**src/rtl/mem_pkg.sv**
```systemverilog
// MEM stage shared definitions: EX_MEM / MEM_WB bit offsets, MemtoReg codes, access FSM states.
// No logic; imported by the MEM stage top and its access controller.
// Field offsets are the single source of truth for both pipeline bundles.
package mem_pkg;

    // EX_MEM bundle field map
    localparam int EXM_WIDTH        = 73;
    localparam int EXM_WDATA_LSB    = 0;
    localparam int EXM_ALU_LSB      = 32;
    localparam int EXM_WREG_LSB     = 64;
    localparam int EXM_MEMWRITE     = 69;
    localparam int EXM_REGWRITE     = 70;
    localparam int EXM_MEMTOREG_LSB = 71;

    // MEM_WB bundle field map
    localparam int MWB_WIDTH        = 72;
    localparam int MWB_ALU_LSB      = 0;
    localparam int MWB_RDATA_LSB    = 32;
    localparam int MWB_WREG_LSB     = 64;
    localparam int MWB_REGWRITE     = 69;
    localparam int MWB_MEMTOREG_LSB = 70;

    // MemtoReg encodings; 1x is reserved and behaves like ALU
    localparam logic [1:0] MTR_ALU = 2'b00;
    localparam logic [1:0] MTR_MEM = 2'b01;

    // Data-memory access FSM
    typedef enum logic {
        S_IDLE = 1'b0,
        S_BUSY = 1'b1
    } accState_e;

endpackage

```
**src/rtl/mem_stage_if.sv**
```systemverilog
// Data-memory request/ready bus between the MEM stage (master) and the data memory (slave).
// Combinational wires only, no latency of its own.
// mem_ready completes the outstanding request; the master holds mem_req until then.
interface mem_stage_if;
    logic        mem_req;
    logic        mem_we;
    logic [31:0] mem_addr;
    logic [31:0] mem_wdata;
    logic        mem_ready;
    logic [31:0] mem_rdata;

    modport master (
        output mem_req, mem_we, mem_addr, mem_wdata,
        input  mem_ready, mem_rdata
    );

    modport slave (
        input  mem_req, mem_we, mem_addr, mem_wdata,
        output mem_ready, mem_rdata
    );
endinterface

```
**src/rtl/mem_access_ctl.sv**
```systemverilog
// Data-memory access controller: IDLE/BUSY FSM, wait counter, request/stall/error generation.
// Request is raised in the same cycle the access appears; zero-wait completion costs no stall.
// Stalls upstream until mem_ready, or abandons the access after TIMEOUT BUSY cycles.
module mem_access_ctl
    import mem_pkg::*;
#(
    parameter int TIMEOUT = 16
) (
    input  logic clk,
    input  logic rst,
    input  logic access,
    input  logic misaligned,
    input  logic memReady,
    output logic memReq,
    output logic memStall,
    output logic memErr,
    output logic memDone
);

    accState_e  state;
    logic [4:0] cnt;
    logic       issue;
    logic       timeout;

    // Request/stall/error decode; everything is forced low while in reset so the
    // memory side sees an abandoned request drop immediately.
    always_comb begin
        issue    = (state == S_IDLE) && access && !misaligned;
        timeout  = (state == S_BUSY) && (cnt == 5'(TIMEOUT - 1)) && !memReady;
        memReq   = !rst && (issue || (state == S_BUSY));
        memDone  = memReq && memReady;
        memStall = !rst && ((issue && !memReady) ||
                            ((state == S_BUSY) && !memReady && !timeout));
        memErr   = !rst && (((state == S_IDLE) && access && misaligned) || timeout);
    end

    // FSM and wait counter: enter BUSY only when the memory did not answer in the issue cycle.
    always_ff @(posedge clk) begin
        if (rst) begin
            state <= S_IDLE;
            cnt   <= '0;
        end else begin
            case (state)
                S_IDLE: begin
                    if (issue && !memReady) begin
                        state <= S_BUSY;
                        cnt   <= '0;
                    end
                end
                S_BUSY: begin
                    if (memReady || timeout) begin
                        state <= S_IDLE;
                    end else begin
                        cnt <= cnt + 5'd1;
                    end
                end
                default: begin
                    state <= S_IDLE;
                    cnt   <= '0;
                end
            endcase
        end
    end

endmodule

```
**src/rtl/mem_stage.sv**
```systemverilog
// Pipeline MEM stage: load/store over the data-memory bus, MEM-side forwarding, MEM_WB register.
// One cycle to MEM_WB with a zero-wait memory; each wait cycle inserts one MEM_WB bubble.
// MEM_Stall freezes PC..EX_MEM while an access is outstanding; forwarding stays valid meanwhile.
module mem_stage
    import mem_pkg::*;
#(
    parameter int TIMEOUT = 16
) (
    input  logic                 clk,
    input  logic                 rst,
    input  logic [EXM_WIDTH-1:0] EX_MEM,
    mem_stage_if.master          memBus,
    output logic                 MEM_Stall,
    output logic                 MEM_Err,
    output logic                 MEM_RegWrite,
    output logic [4:0]           MEM_WriteRegister,
    output logic [31:0]          MEM_RegWriteData,
    output logic [MWB_WIDTH-1:0] MEM_WB
);

    logic [31:0] writeData;
    logic [31:0] aluResult;
    logic [4:0]  writeReg;
    logic        memWrite;
    logic        regWrite;
    logic [1:0]  memtoReg;
    logic        isLoad;
    logic        access;
    logic        misaligned;
    logic        memReq;
    logic        memDone;
    logic [31:0] readData;

    // EX_MEM field decode and access classification
    always_comb begin
        writeData  = EX_MEM[EXM_WDATA_LSB +: 32];
        aluResult  = EX_MEM[EXM_ALU_LSB +: 32];
        writeReg   = EX_MEM[EXM_WREG_LSB +: 5];
        memWrite   = EX_MEM[EXM_MEMWRITE];
        regWrite   = EX_MEM[EXM_REGWRITE];
        memtoReg   = EX_MEM[EXM_MEMTOREG_LSB +: 2];
        isLoad     = (memtoReg == MTR_MEM) && !memWrite;
        access     = memWrite || (memtoReg == MTR_MEM);
        misaligned = (aluResult[1:0] != 2'b00);
        // Only a load that the memory actually completed returns data; timeouts,
        // misaligned accesses and stores all write back zero.
        readData   = (isLoad && memDone) ? memBus.mem_rdata : 32'h0;
    end

    mem_access_ctl #(
        .TIMEOUT (TIMEOUT)
    ) u_ctl (
        .clk        (clk),
        .rst        (rst),
        .access     (access),
        .misaligned (misaligned),
        .memReady   (memBus.mem_ready),
        .memReq     (memReq),
        .memStall   (MEM_Stall),
        .memErr     (MEM_Err),
        .memDone    (memDone)
    );

    assign memBus.mem_req   = memReq;
    assign memBus.mem_we    = memReq && memWrite;
    assign memBus.mem_addr  = aluResult;
    assign memBus.mem_wdata = writeData;

    // For loads this forwards the address; the ID hazard unit owns the load-use bubble.
    assign MEM_RegWrite      = regWrite;
    assign MEM_WriteRegister = writeReg;
    assign MEM_RegWriteData  = aluResult;

    // MEM_WB: bubble while stalled, otherwise capture the instruction leaving MEM.
    always_ff @(posedge clk) begin
        if (rst || MEM_Stall) begin
            MEM_WB <= '0;
        end else begin
            MEM_WB <= {memtoReg, regWrite, writeReg, readData, aluResult};
        end
    end

endmodule

```
**src/flat_wrapper.sv**
```systemverilog
// flat-port wrapper written by rule: the top's interface ports become plain ports
module mem_stage_flat import mem_pkg::*;
#(
    parameter int TIMEOUT = 16
)
  (clk, rst, EX_MEM, MEM_Stall, MEM_Err, MEM_RegWrite, MEM_WriteRegister, MEM_RegWriteData, MEM_WB, memBus_mem_req, memBus_mem_we, memBus_mem_addr, memBus_mem_wdata, memBus_mem_ready, memBus_mem_rdata);
  mem_stage_if memBus_i ();
  input  logic clk;
  input  logic rst;
  input  logic [EXM_WIDTH-1:0] EX_MEM;
  output logic MEM_Stall;
  output logic MEM_Err;
  output logic MEM_RegWrite;
  output logic [4:0] MEM_WriteRegister;
  output logic [31:0] MEM_RegWriteData;
  output logic [MWB_WIDTH-1:0] MEM_WB;
  output wire logic [$bits(memBus_i.mem_req)-1:0] memBus_mem_req;
  output wire logic [$bits(memBus_i.mem_we)-1:0] memBus_mem_we;
  output wire logic [$bits(memBus_i.mem_addr)-1:0] memBus_mem_addr;
  output wire logic [$bits(memBus_i.mem_wdata)-1:0] memBus_mem_wdata;
  input wire logic [$bits(memBus_i.mem_ready)-1:0] memBus_mem_ready;
  input wire logic [$bits(memBus_i.mem_rdata)-1:0] memBus_mem_rdata;
  assign memBus_mem_req = memBus_i.mem_req;
  assign memBus_mem_we = memBus_i.mem_we;
  assign memBus_mem_addr = memBus_i.mem_addr;
  assign memBus_mem_wdata = memBus_i.mem_wdata;
  assign memBus_i.mem_ready = memBus_mem_ready;
  assign memBus_i.mem_rdata = memBus_mem_rdata;
  mem_stage #(.TIMEOUT(TIMEOUT)) u_core (.clk(clk), .rst(rst), .EX_MEM(EX_MEM), .memBus(memBus_i), .MEM_Stall(MEM_Stall), .MEM_Err(MEM_Err), .MEM_RegWrite(MEM_RegWrite), .MEM_WriteRegister(MEM_WriteRegister), .MEM_RegWriteData(MEM_RegWriteData), .MEM_WB(MEM_WB));
endmodule
```
**config.mk**
```make
export PLATFORM = asap7
export DESIGN_NAME = mem_stage_flat
export DESIGN_NICKNAME = d
export VERILOG_FILES = /design/src/rtl/mem_pkg.sv /design/src/rtl/mem_stage_if.sv /design/src/rtl/mem_access_ctl.sv /design/src/rtl/mem_stage.sv /design/src/flat_wrapper.sv
export SDC_FILE = /design/constraint.sdc
export NUM_CORES = 1
export LEC_CHECK = 0
export BUFFER_PORTS_ARGS = -buffer_cell BUFx2_ASAP7_75t_R
export CAP_MARGIN = 20
export CORE_ASPECT_RATIO = 0.8
export CORE_MARGIN = 0.75
export CORE_UTILIZATION = 42
export CORNER = TC
export CTS_BUF_LIST = BUFx8_ASAP7_75t_R
export DETAILED_ROUTE_END_ITERATION = 8
export PLACE_DENSITY = 0.83
export SYNTH_ARGS = -nofsm -noshare
export SYNTH_HDL_FRONTEND = slang
export SYNTH_SLANG_ARGS = --single-unit
export TNS_END_PERCENT = 100
```
**constraint.sdc**
```tcl
# times in ps, capacitances in fF
create_clock -name clk -period 300 [get_ports clk]
set_input_delay 60 -clock clk [delete_from_list [all_inputs] [get_ports clk]]
set_output_delay 60 -clock clk [all_outputs]
set_load 1 [all_outputs]
```
Yosys cells after proc, flatten, opt, wreduce, memory -nomap -nowiden
Index checks and enable logic that the tools add are counted.

cells by class
  add/sub/neg operators = 1
  equal/unequal tests = 4
  mux-type cells = 6
  bitwise logic cells = 2
  reductions and logical operators = 29

operator list
  kind                                                   number
  logical AND 1 bit                                      15
  two-way mux 5 bit                                      2
  one-hot mux 5 bit (2 select lines)                     1
  logical OR 1 bit                                       6
  adder 5 x 1 -> 5 bit, second input constant            1
  == test 5 x 4 -> 1 bit, second input constant          1
  logical NOT 1 bit                                      5
  == test 2 x 1 -> 1 bit, second input constant          1
  two-way mux 1 bit                                      2
  inequality test 2 x 1 -> 1 bit, second input constant  1
  inequality test 2 bit, second input constant           1
  NOT 1 bit                                              2
  one-hot mux 1 bit (2 select lines)                     1
  AND reduction 2 bit                                    1
  nonzero test 2 bit                                     1
  OR reduction 2 bit                                     1

storage, ports and cells
  flip-flop bits (word level) = 78
  input bits = 108
  output and inout bits = 178

Logic depth before layout (Yosys ltp)
Gate-level depths: netlist (run 1).

  word-level depth = 10
  mapped depth = 5
  mapped depth without buffers = 4

Hierarchy
From an unflattened synthesis (run 1), not the netlist that was laid out.

unflattened totals
  cell total of the unflattened synthesis = 382
  area total of the unflattened synthesis = 46.904 um2

modules (own cells, without submodules)
  module          instances  cells an instance  area each (um2)
  mem_stage       1          332                40.853
  mem_access_ctl  1          50                 6.051

Worst setup path before layout (run 1)
OpenSTA, ideal clock, no wires.

  path type = register to register
  start point = reg u_core.u_ctl.cnt[0]
  end point = reg u_core.MEM_WB[0]
  arrival time = 236.0 ps
  setup slack = 47.1 ps
  cell stages (with the launch flop) = 6
  buffers on the path = 1
  period minus slack after synthesis = 252.9 ps
  cell sequence = DFFHQNx1 > OR4x2 > OA21x2 > AOI211x1 > BUFx3 > AND2x2

on the way
  word-level cells in the longest chain between the ends = 8

RTL lines
  item                             RTL line              source
  start: declaration               mem_access_ctl.sv:21  logic [4:0] cnt;
  start signal: assignment         mem_access_ctl.sv:54  cnt <= cnt + 5'd1;
  == test 5 x 4 -> 1 bit           mem_access_ctl.sv:29  timeout = (state == S_BUSY) && (cnt == 5'(TIMEOUT - 1)) && !memReady;
  logical AND 1 bit (2 in series)  mem_access_ctl.sv:29
  logical NOT 1 bit                mem_access_ctl.sv:33  ((state == S_BUSY) && !memReady && !timeout));
  logical AND 1 bit                mem_access_ctl.sv:33
  logical OR 1 bit                 mem_access_ctl.sv:32  memStall = !rst && ((issue && !memReady) ||
  logical AND 1 bit                mem_access_ctl.sv:32
  logical OR 1 bit                 mem_stage.sv:76       if (rst || MEM_Stall) begin
  end signal: assignment           mem_stage.sv:79       MEM_WB <= {memtoReg, regWrite, writeReg, readData, aluResult};
  end: declaration                 mem_stage.sv:18       output logic [MWB_WIDTH-1:0] MEM_WB

Every way passes these cells.
A chain may end at the register's enable or synchronous reset.

Worst setup path in the final report (run 1)
  start point = reg u_core.u_ctl.cnt[2]
  end point = out MEM_Err

on the way
  word-level cells in the longest chain between the ends = 5

RTL lines
  item                             RTL line              source
  == test 5 x 4 -> 1 bit           mem_access_ctl.sv:29
  logical AND 1 bit (2 in series)  mem_access_ctl.sv:29
  logical OR 1 bit                 mem_access_ctl.sv:34  memErr = !rst && (((state == S_IDLE) && access && misaligned) || timeout);
  logical AND 1 bit                mem_access_ctl.sv:34
  end: declaration                 flat_wrapper.sv:12    output logic MEM_Err;

Every way passes these cells.

==> impl_results.md, run 1 <==
- Max Fanout on Critical Path: 2
- Clock slew at reported path FFs: ~17 ps
- Final core occ: 0.563
- Via/cell ratio: 5.38
- M3 Wirelength: between 300 and 400 µm
- Synth top area share: 0.517
- Total Routed Length: 863 µm
- CP Class: reg -> out
- Peak VDD IR: ~3.2 mV
- H-Tree Depth: 3
- Final #Nets: 613
- DRT iter0 DRCs: 27
- Seq. cell area: 22.7 µm²
- Root buffer cell: BUFx8
- Leading area contributor after synthesis: DFFHQNx1
- Most frequent cells in the layout: BUFx2, INVx1, DFFHQNx1
- Remaining DRCs: 0
- Fin area: 57.1 µm²
- Pin count of the biggest net entering global routing: 40
- Final setup vio count: 0
- Dpl hpwl: 721 µm
- Part of the Yosys area used for sequential elements: 0.517
- Headroom to the max-slew limit: 0.830
- Final hold vios: 0
- ANT nets after route: 0
- LEAKAGE: 0.0552 µW
- Post-synthesis average cell area: 0.118 µm²
- Fin. max-slew vios: 0
- Period utilization: 0.989
- Crit path launch: u_core.u_ctl.cnt[2]
- Highest Clock Rate: 3370 MHz
- I/O pin count: 286
- Die area: 138 µm²
- Syn. warnings: 1
- Vias: 3096
- Fin Setup TNS: 0 ps
- PD cells: 11200 nW/µm²
- Worst Path Arrival: 237 ps
- Primary FF master, synth: DFFHQNx1
- WL M4: 156 µm
- Port Buffers: 221
- Mapped Nets: 482
- Layout cell share with drive strength beyond 1: 0.647
- Worst setup path endpoint: MEM_Err
- Top post-synthesis cells by area: DFFHQNx1, BUFx2, AND2x2, INVx1, OA21x2
- Min-Delay Path Class: in -> reg
- Clk buf depth: 2
- Crit Reg-Reg Endpoint: u_core.MEM_WB[13]
- Final min period: 297 ps
- Number of core rows: 33
- Placed insts: 555
- Iteration count of the initial detailed-routing pass: 2
- Chip height: 10.7 µm
- Number of fill cells: 535
- GPL Wtd Cong: 0.541
- CP required: 240 ps
- Initial core utilization: 0.433
- Global-route wire length before repair: 1320 µm
- Worst skew pair latency: 53 ps
- Synth async-reset ratio: 0
- Post-Layout Cell Count: 576
- Number of library cell types mapped by synthesis: 18
- R2R depth: 6
- Worst-Margin Slew: 54.3 ps
- Final Power: 637 µW
- Post-Synthesis Cells: 374
- Post-route clock skew: 2.48 ps
- CTS Buf Count: 9
- Wire per inst: 1.50 µm
- Worst Setup End Kind: primary output
- DRT M2 WL: 273 µm
- Number of diodes: 0
- CP Launch Type: register
- Most common library cell in the layout ignoring fill and taps: BUFx2
- RSZ-0062 raised after global routing: true
- R2R Path Start: u_core.u_ctl.cnt[2]
- Area Growth Syn to Fin: 30.0%
- Synth Cell Area: 44.0 µm²
- #FFs+latches synth: 78
- GRT Total Usage: 0.0761
- Clk sink count: roughly 80
- Area of the multi-input gates: 9.62 µm²
- Worst R2R Setup Slack: around 42 ps
- Die W: 12.9 µm
- # hold bufs at CTS: 0
- Status: complete, no violations
- Cell area after placement: 54.4 µm²
- Total core area: 102 µm²
- TritonCTS clock tree: built
- Gr ovfl total: 0
- Vias in the first global route: 3133
- Max-cap violations: 0
cells by family (layout without fill, tap and decap cells):
group                  count (synthesis)  count (layout)  share of synthesized area
buffers and inverters                191             327                      0.264
and+or+nand+nor                       89              89                      0.178
DFF                                   78              78                      0.517
AOI/OAI and AO/OA                     16              16                     0.0405
how the worst min path moves through the flow:
stage	cells past startpoint	end	start	slack [ps]
global route	2	u_core.MEM_WB[53]	memBus_mem_rdata[21]	22
global placement	2	u_core.u_ctl.cnt[3]	u_core.u_ctl.cnt[3]	71
CTS	2	u_core.MEM_WB[46]	memBus_mem_rdata[14]	24
floorplan	1	u_core.MEM_WB[32]	memBus_mem_rdata[0]	67
detailed placement	2	u_core.u_ctl.cnt[3]	u_core.u_ctl.cnt[3]	72
finish	2	u_core.MEM_WB[46]	memBus_mem_rdata[14]	26
report_power, final:
| part | leakage (µW) | internal, µW | switching, µW | total [µW] |
|---|---|---|---|---|
| Combinational | 0.0348 | 45.7 | 31.0 | 76.8 |
| Clock | 0.00305 | 124 | 116 | 240 |
| Sequential | 0.0174 | 317 | 3.05 | 320 |
sequential cells by signal, summed over array words and instances (netlist names):
signal,cells
u_core.u_ctl.state,1
u_core.u_ctl.cnt,5
u_core.MEM_WB,72
metrics by stage:
step,worst slack [ps],hold slack [ps]
floorplan,47.1,67.0
global placement,44.8,70.9
detailed placement,44.4,72.0
CTS,-4.37,24.2
global route,-4.78,21.6
finish,3.39,25.7
worst max-delay path, stage by stage (launching register included):
cell and delay [ps]:
DFFHQNx1 54, OR4x2 51, NOR2x1 16, AO32x1 25
AND2x2 20, BUFx3 17
routing by layer:
metal  global-route usage  up-vias  part of all wire
M6                 0.0191        2             0.022
M4                 0.0652      157              0.18
M5                 0.0516       36              0.11
M7                      0        -                 0
M1                      -     1233                 -
M2                  0.133     1351              0.32
M3                  0.123      317              0.37
synth_stat cells (2+ instances only):
library cell	number
BUFx2	105
INVx1	82
DFFHQNx1	78
AND2x2	75
NOR2x1	5
OA21x2	5
AND3x1	4
AO21x1	4
BUFx3	4
AO32x1	3
OA211x2	2
final cells by class:
| cell class | instances | area share |
|---|---|---|
| inverter | 82 | 0.0628 |
| sequential | 78 | 0.398 |
| multi-input combinational | 105 | 0.168 |
| tap | 66 | 0.0337 |
| clock inverter | 6 | 0.00970 |
| timing repair buffer | 229 | 0.297 |
| clock buffer | 10 | 0.0306 |
timing repair:
item                                    4_1_cts  5_1_grt
pin swaps                                     3        1
setup buffers                                 4        1
endpoints found under the setup margin        2        2
resized for setup                             2        0
Power figures use the tool's default switching activity.
==> inputs of run 2 (changes only) <==
--- a/config.mk
+++ b/config.mk
@@ -11,9 +11,10 @@
 export CORE_MARGIN = 0.75
 export CORE_UTILIZATION = 42
 export CORNER = TC
-export CTS_BUF_LIST = BUFx8_ASAP7_75t_R
+export CTS_BUF_LIST = BUFx2_ASAP7_75t_R
 export DETAILED_ROUTE_END_ITERATION = 8
 export PLACE_DENSITY = 0.83
+export RECOVER_POWER = 100
 export SYNTH_ARGS = -nofsm -noshare
 export SYNTH_HDL_FRONTEND = slang
 export SYNTH_SLANG_ARGS = --single-unit
==> impl_results.md, run 2 (synthesis results as in run 1) <==
- Status: complete, but fails checks
- Failing checks: setup timing
- Worst hold stages: 2
- GRT Total Usage: 0.0754
- Total Routed Length: around 920 µm
- Hold path endpoint: u_core.MEM_WB[66]
- Max Fanout on Critical Path: 2
- Vias in the first global route: 3140
- Worst R2R Setup Slack: around 38 ps
- Remaining DRCs: 0
- Max reg flops: 72
- CP Launch Type: register
- GPL Wtd Cong: 0.541
- Via/cell ratio: around 5.4
- Iteration count of the initial detailed-routing pass: 2
- Root buffer cell: BUFx2
- Final Power: 555 µW
- CP Class: reg -> out
- Headroom to the max-slew limit: 0.739
- Worst skew pair latency: around 65 ps
- Area Growth Syn to Fin: 32.7%
- H-Tree Depth: 3
- Worst Path Arrival: approximately 250 ps
- RSZ-0062 raised after global routing: true
- Peak VDD IR: 2.44 mV
- Global-route wire length before repair: 1320 µm
- R2R Path Start: u_core.u_ctl.cnt[2]
- Max-cap violations: 0
- Pin count of the biggest net entering global routing: 40
- Number of core rows: 33
- Setup WS post-layout: -14.4 ps
- Final #Nets: 645
- Highest Clock Rate: 3180 MHz
- ANT nets after route: 0
- Min-Delay Path Class: in -> reg
- Most common library cell in the layout ignoring fill and taps: BUFx2
- Period utilization: 1.05
- PD cells: 9520 nW/µm²
- Fin. max-slew vios: 0
- Final setup vio count: 2
- Initial core utilization: 0.433
- Total core area: 102 µm²
- Dpl hpwl: between 700 and 800 µm
- Chip height: 10.7 µm
- Worst Setup End Kind: primary output
- R2R depth: 6
- Final core occ: 0.575
- Hold Startpoint: EX_MEM[66]
- Post-route clock skew: 6.03 ps
- Final min period: 314 ps
- Port Buffers: ~220
- LEAKAGE: about 0.055 µW
- Die W: between 10 and 15 µm
- Clk buf depth: 2
- Top reg by flops: u_core.MEM_WB
- Wire per inst: around 1.5 µm
- Layout cell share with drive strength beyond 1: 0.668
- Number of diodes: 0
- Worst-Margin Slew: 83.5 ps
- Die area: 138 µm²
- I/O pin count: around 290
- Final hold slack: 8.42 ps
- CP required: 240 ps
- Gr ovfl total: 0
- Number of fill cells: 520
- Clock slew at reported path FFs: 40 ps
- Final hold vios: 0
- Clk sink count: between 70 and 80
- TritonCTS clock tree: built
- Top Registers: u_core.MEM_WB: 72 flops, u_core.u_ctl.cnt: 5 flops, u_core.u_ctl.state: 1 flops
- Vias: 3262
- DRT iter0 DRCs: 30
- Crit Reg-Reg Endpoint: u_core.MEM_WB[13]
- Most frequent cells in the layout: BUFx2, INVx1, DFFHQNx1
- CTS Buf Count: 9
## run 2: changes by cell type in the layout (fill, tap and decap cells not counted)
cell    previous run  this run
BUFx3              8         7
BUFx8             10         0
INVx2              0         1
BUFx2            219       262
BUFx6f             2         1
## run 2: worst max-delay path: stages (launching register included)
cell and delay, ps:
DFFHQNx1 61, OR4x2 51, NOR2x1 16, AO32x1 25, AND2x2 20, BUFx3 17
## run 2: area by class of cell
class,count,area [µm²],share of cell area
clock inverter,7,0.612,0.0105
timing repair buffer,261,19.2,0.329
multi-input combinational,105,9.62,0.165
sequential,78,22.7,0.390
inverter,82,3.59,0.0615
tap,66,1.92,0.0330
clock buffer,9,0.656,0.0112
## run 2: what timing repair did
action	CTS	global route
endpoints found under the hold margin	0	32
gates resized for setup	2	0
pin swaps	3	1
setup endpoints to repair	2	3
hold buffers	0	32
setup buffers	4	1
## run 2: worst max-delay path by stage
stage                   startpoint                to  slack (ps)  cells after the start
2_1_floorplan  u_core.u_ctl.cnt[0]  u_core.MEM_WB[0]          47                      5
4_1_cts        u_core.u_ctl.cnt[0]           MEM_Err         -24                      5
3_5_place_dp   u_core.u_ctl.cnt[0]           MEM_Err          44                      5
6_report       u_core.u_ctl.cnt[2]           MEM_Err         -14                      5
3_3_place_gp   u_core.u_ctl.cnt[0]           MEM_Err          45                      5
5_1_grt        u_core.u_ctl.cnt[3]           MEM_Err         -28                      5
## run 2: routing by layer
| metal | share of wire | wire length (µm) | up-vias | track usage |
|---|---|---|---|---|
| M1 | - | - | 1297 | - |
| M2 | 0.32 | 295 | 1457 | 0.134 |
| M3 | 0.40 | 367 | 317 | 0.122 |
| M4 | 0.16 | 147 | 153 | 0.0650 |
| M5 | 0.099 | 91 | 36 | 0.0469 |
| M6 | 0.021 | 19 | 2 | 0.0191 |
| M7 | 0 | 0 | - | 0 |
## run 2: where the power goes
part	internal, µW	leakage, µW	switching (µW)
clock	42.1	0.00133	112
sequential	314	0.0174	3.07
combinational	50.8	0.0366	33.1
total	407	0.0554	149
## run 2: stage by stage
stage	setup slack, ps	TNS (ps)	instances	area, µm²
CTS	-24.0	-44.7	575	56.0
floorplan	47.1	0	374	44.0
global placement	44.8	0	555	54.4
detailed placement	44.4	0	555	54.4
finish	-14.4	-25.1	608	58.3
global route	-27.6	-52.7	608	58.3
==> inputs of run 3 (changes only) <==
--- a/config.mk
+++ b/config.mk
@@ -7,15 +7,20 @@
 export LEC_CHECK = 0
 export BUFFER_PORTS_ARGS = -buffer_cell BUFx2_ASAP7_75t_R
 export CAP_MARGIN = 20
+export CELL_PAD_IN_SITES_DETAIL_PLACEMENT = 1
+export CELL_PAD_IN_SITES_GLOBAL_PLACEMENT = 1
 export CORE_ASPECT_RATIO = 0.8
 export CORE_MARGIN = 0.75
-export CORE_UTILIZATION = 42
+export CORE_UTILIZATION = 30
 export CORNER = TC
 export CTS_BUF_LIST = BUFx2_ASAP7_75t_R
 export DETAILED_ROUTE_END_ITERATION = 8
+export GPL_TIMING_DRIVEN = 0
 export PLACE_DENSITY = 0.83
 export RECOVER_POWER = 100
 export SYNTH_ARGS = -nofsm -noshare
 export SYNTH_HDL_FRONTEND = slang
+export SYNTH_HIERARCHICAL = 1
+export SYNTH_MINIMUM_KEEP_SIZE = 0
 export SYNTH_SLANG_ARGS = --single-unit
 export TNS_END_PERCENT = 100
==> impl_results.md, run 3 <==
- Status: complete, but fails checks
- Failing checks: setup timing
- Sequential share of power: 0.515
- Leading area contributor after synthesis: DFFHQNx1
- Post-Synthesis Cells: between 300 and 400
- Logic pwr share: 0.237
- CP max stage cell: DFFHQNx1
- CTS Buf Count: 9
- Post-synthesis average cell area: 0.123 µm²
- Synth async-reset ratio: 0
- Gr ovfl total: 0
- Most common cell in the synthesized netlist: BUFx2
- Fin. max-slew vios: 0
- PD cells: 7810 nW/µm²
- Sw Ratio: 0.274
- Final #Nets: 828
- #FFs+latches synth: 78
- Via/cell ratio: 5.15
- Worst Setup End Kind: primary output
- Die W: roughly 15 µm
- Number of fill cells: 1161
- Mapped Nets: ~500
- Root buffer cell: BUFx2
- Iteration count of the initial detailed-routing pass: 2
- Synth top cells by count: BUFx2, INVx1, DFFHQNx1, AND2x2, AND2x4
- Vias: 4147
- GRT Total Usage: 0.0845
- LEAKAGE: 0.0784 µW
- Pin count of the biggest net entering global routing: 14
- Internal power: 444 µW
- Final min period: about 340 ps
- Fin Setup TNS: -1674 ps
- ANT nets after route: 0
- Placed insts: 717
- I/O pin count: 286
- Clk sink count: slightly below 80
- Syn. warnings: 34
- Clk buf depth: 2
- CP required: 240 ps
- Cell family with most CP delay: simple AND/OR/NAND/NOR gates
- Total Routed Length: roughly 1500 µm
- Die area: 196 µm²
- Crit-path cells: OR4x1, OR3x2, NAND3x2, NOR2x2, BUFx3
- Max Fanout on Critical Path: 3
- Headroom to the max-slew limit: 0.801
- Worst skew pair latency: ~68 ps
- Synth top area share: 0.485
- Top post-synthesis cells by area: DFFHQNx1, BUFx2, AND2x2, INVx1, AND2x4
- Final setup vio count: 65
- Worst path max stage delay: 62 ps
- CP Class: reg -> out
- Place WS: -64.2 ps
- Dpl hpwl: between 1000 and 1500 µm
- Number of library cell types mapped by synthesis: 27
- Min-Delay Path Class: in -> reg
- TritonCTS clock tree: built
- Final Power: 612 µW
- Most frequent cells in the layout: BUFx2, INVx1, DFFHQNx1
- Worst Path Arrival: 278 ps
- Port Buffers: approximately 250
- Peak VDD IR: 2.27 mV
- Chip height: 12.7 µm
- Clock slew at reported path FFs: 38 ps
- DRT iter0 DRCs: 38
- Primary FF master, synth: DFFHQNx1
- Number of core rows: 41
- Psw: roughly 170 µW
- Top reg by flops: u_core/MEM_WB
- Highest Clock Rate: 2960 MHz
- Remaining DRCs: 0
- Wire per inst: between 1.5 and 2 µm
- Cell area after placement: 67.8 µm²
- Synth Cell Area: 46.9 µm²
- Final hold vios: 0
- Clock network power share: 0.248
- Total core area: roughly 150 µm²
- Initial core utilization: 0.304
- Setup WS post-layout: -38.2 ps
- Top Registers: u_core/MEM_WB: 72 flops, u_core/u_ctl/cnt: 5 flops, u_core/u_ctl/state: 1 flops
- Max-cap violations: 0
- CP Launch Type: register
- RSZ-0062 raised after global routing: true
- Global-route wire length before repair: 2080 µm
- Area Growth Syn to Fin: 67.0%
- Vias in the first global route: around 4400
- Buf/Inv on CP: 1
- GPL Wtd Cong: between 0.5 and 0.6
- Number of diodes: 0
- Period utilization: 1.13
- Most common library cell in the layout ignoring fill and taps: BUFx2
- Fin area: around 78 µm²
- Part of the Yosys area used for sequential elements: 0.485
- Layout cell share with drive strength beyond 1: 0.738
- Max reg flops: 72
- Post-Layout Cell Count: 806
- Worst-Margin Slew: 63.6 ps
- H-Tree Depth: 3
- Post-route clock skew: 6.14 ps
## run 3: layer usage
layer | global-route usage | vias to the layer above | routed length (µm)
M7 | 0 | - | 0
M6 | 0 | 0 | 0
M2 | 0.151 | 1978 | 518
M5 | 0.0386 | 0 | 99
M1 | - | 1685 | -
M3 | 0.164 | 334 | 701
M4 | 0.0640 | 150 | 185
## run 3: cell type report
cell class / count / area, µm² / share of cell area
inverters: 85 / 3.73 / 0.0477
plain buffers: 107 / 8.38 / 0.107
repair buffers: 330 / 25.7 / 0.328
flip-flops and latches: 78 / 22.7 / 0.290
multi-input cells: 109 / 14.0 / 0.179
clock buffers: 10 / 0.729 / 0.00931
clock inverters: 5 / 0.627 / 0.00800
well taps: 82 / 2.39 / 0.0305
## run 3: kinds of logic (layout without fill, tap and decap cells)
family,count (synthesis),after routing,synth area share
buffers and inverters,195,537,0.259
flip-flops,78,78,0.485
AO/OA/AOI/OAI,9,9,0.0295
AND/OR/NAND/NOR,100,100,0.227
## run 3: path summary, 6_finish.rpt
kind,start,to,slack [ps],depth (start not counted)
worst min-delay path,EX_MEM[36],u_core/MEM_WB[4],8,2
worst max register to register,u_core/u_ctl/cnt[1],u_core/MEM_WB[58],-37,10
worst max-delay path,u_core/u_ctl/cnt[1],MEM_Stall,-38,5
worst min register to register,u_core/u_ctl/cnt[4],u_core/u_ctl/cnt[4],69,2
## run 3: stage by stage
stage	utilization	hold WS, ps
after CTS	0.491	0.0733
after detailed placement	0.440	70.7
after global placement	0.440	67.7
final	0.508	8.12
after floorplan	-	63.6
after global routing	0.508	-0.255
## run 3: repair_timing
item                                   4_1_cts  5_1_grt
resized for setup                           56       15
setup endpoints to repair                   75       70
pin swaps                                   18        1
cloned                                       4        0
hold buffers                                21       35
setup buffers                               17        2
endpoints found under the hold margin       21       35
## run 3: power groups by stage
| stage | sequential, µW | combinational [µW] | clock [µW] |
|---|---|---|---|
| floorplan | 328 | 52.3 | 0 |
| global placement | 328 | 111 | 0 |
| detailed placement | 328 | 113 | 0 |
| CTS | 315 | 138 | 155 |
| global route | 315 | 152 | 164 |
| finish | 315 | 145 | 152 |
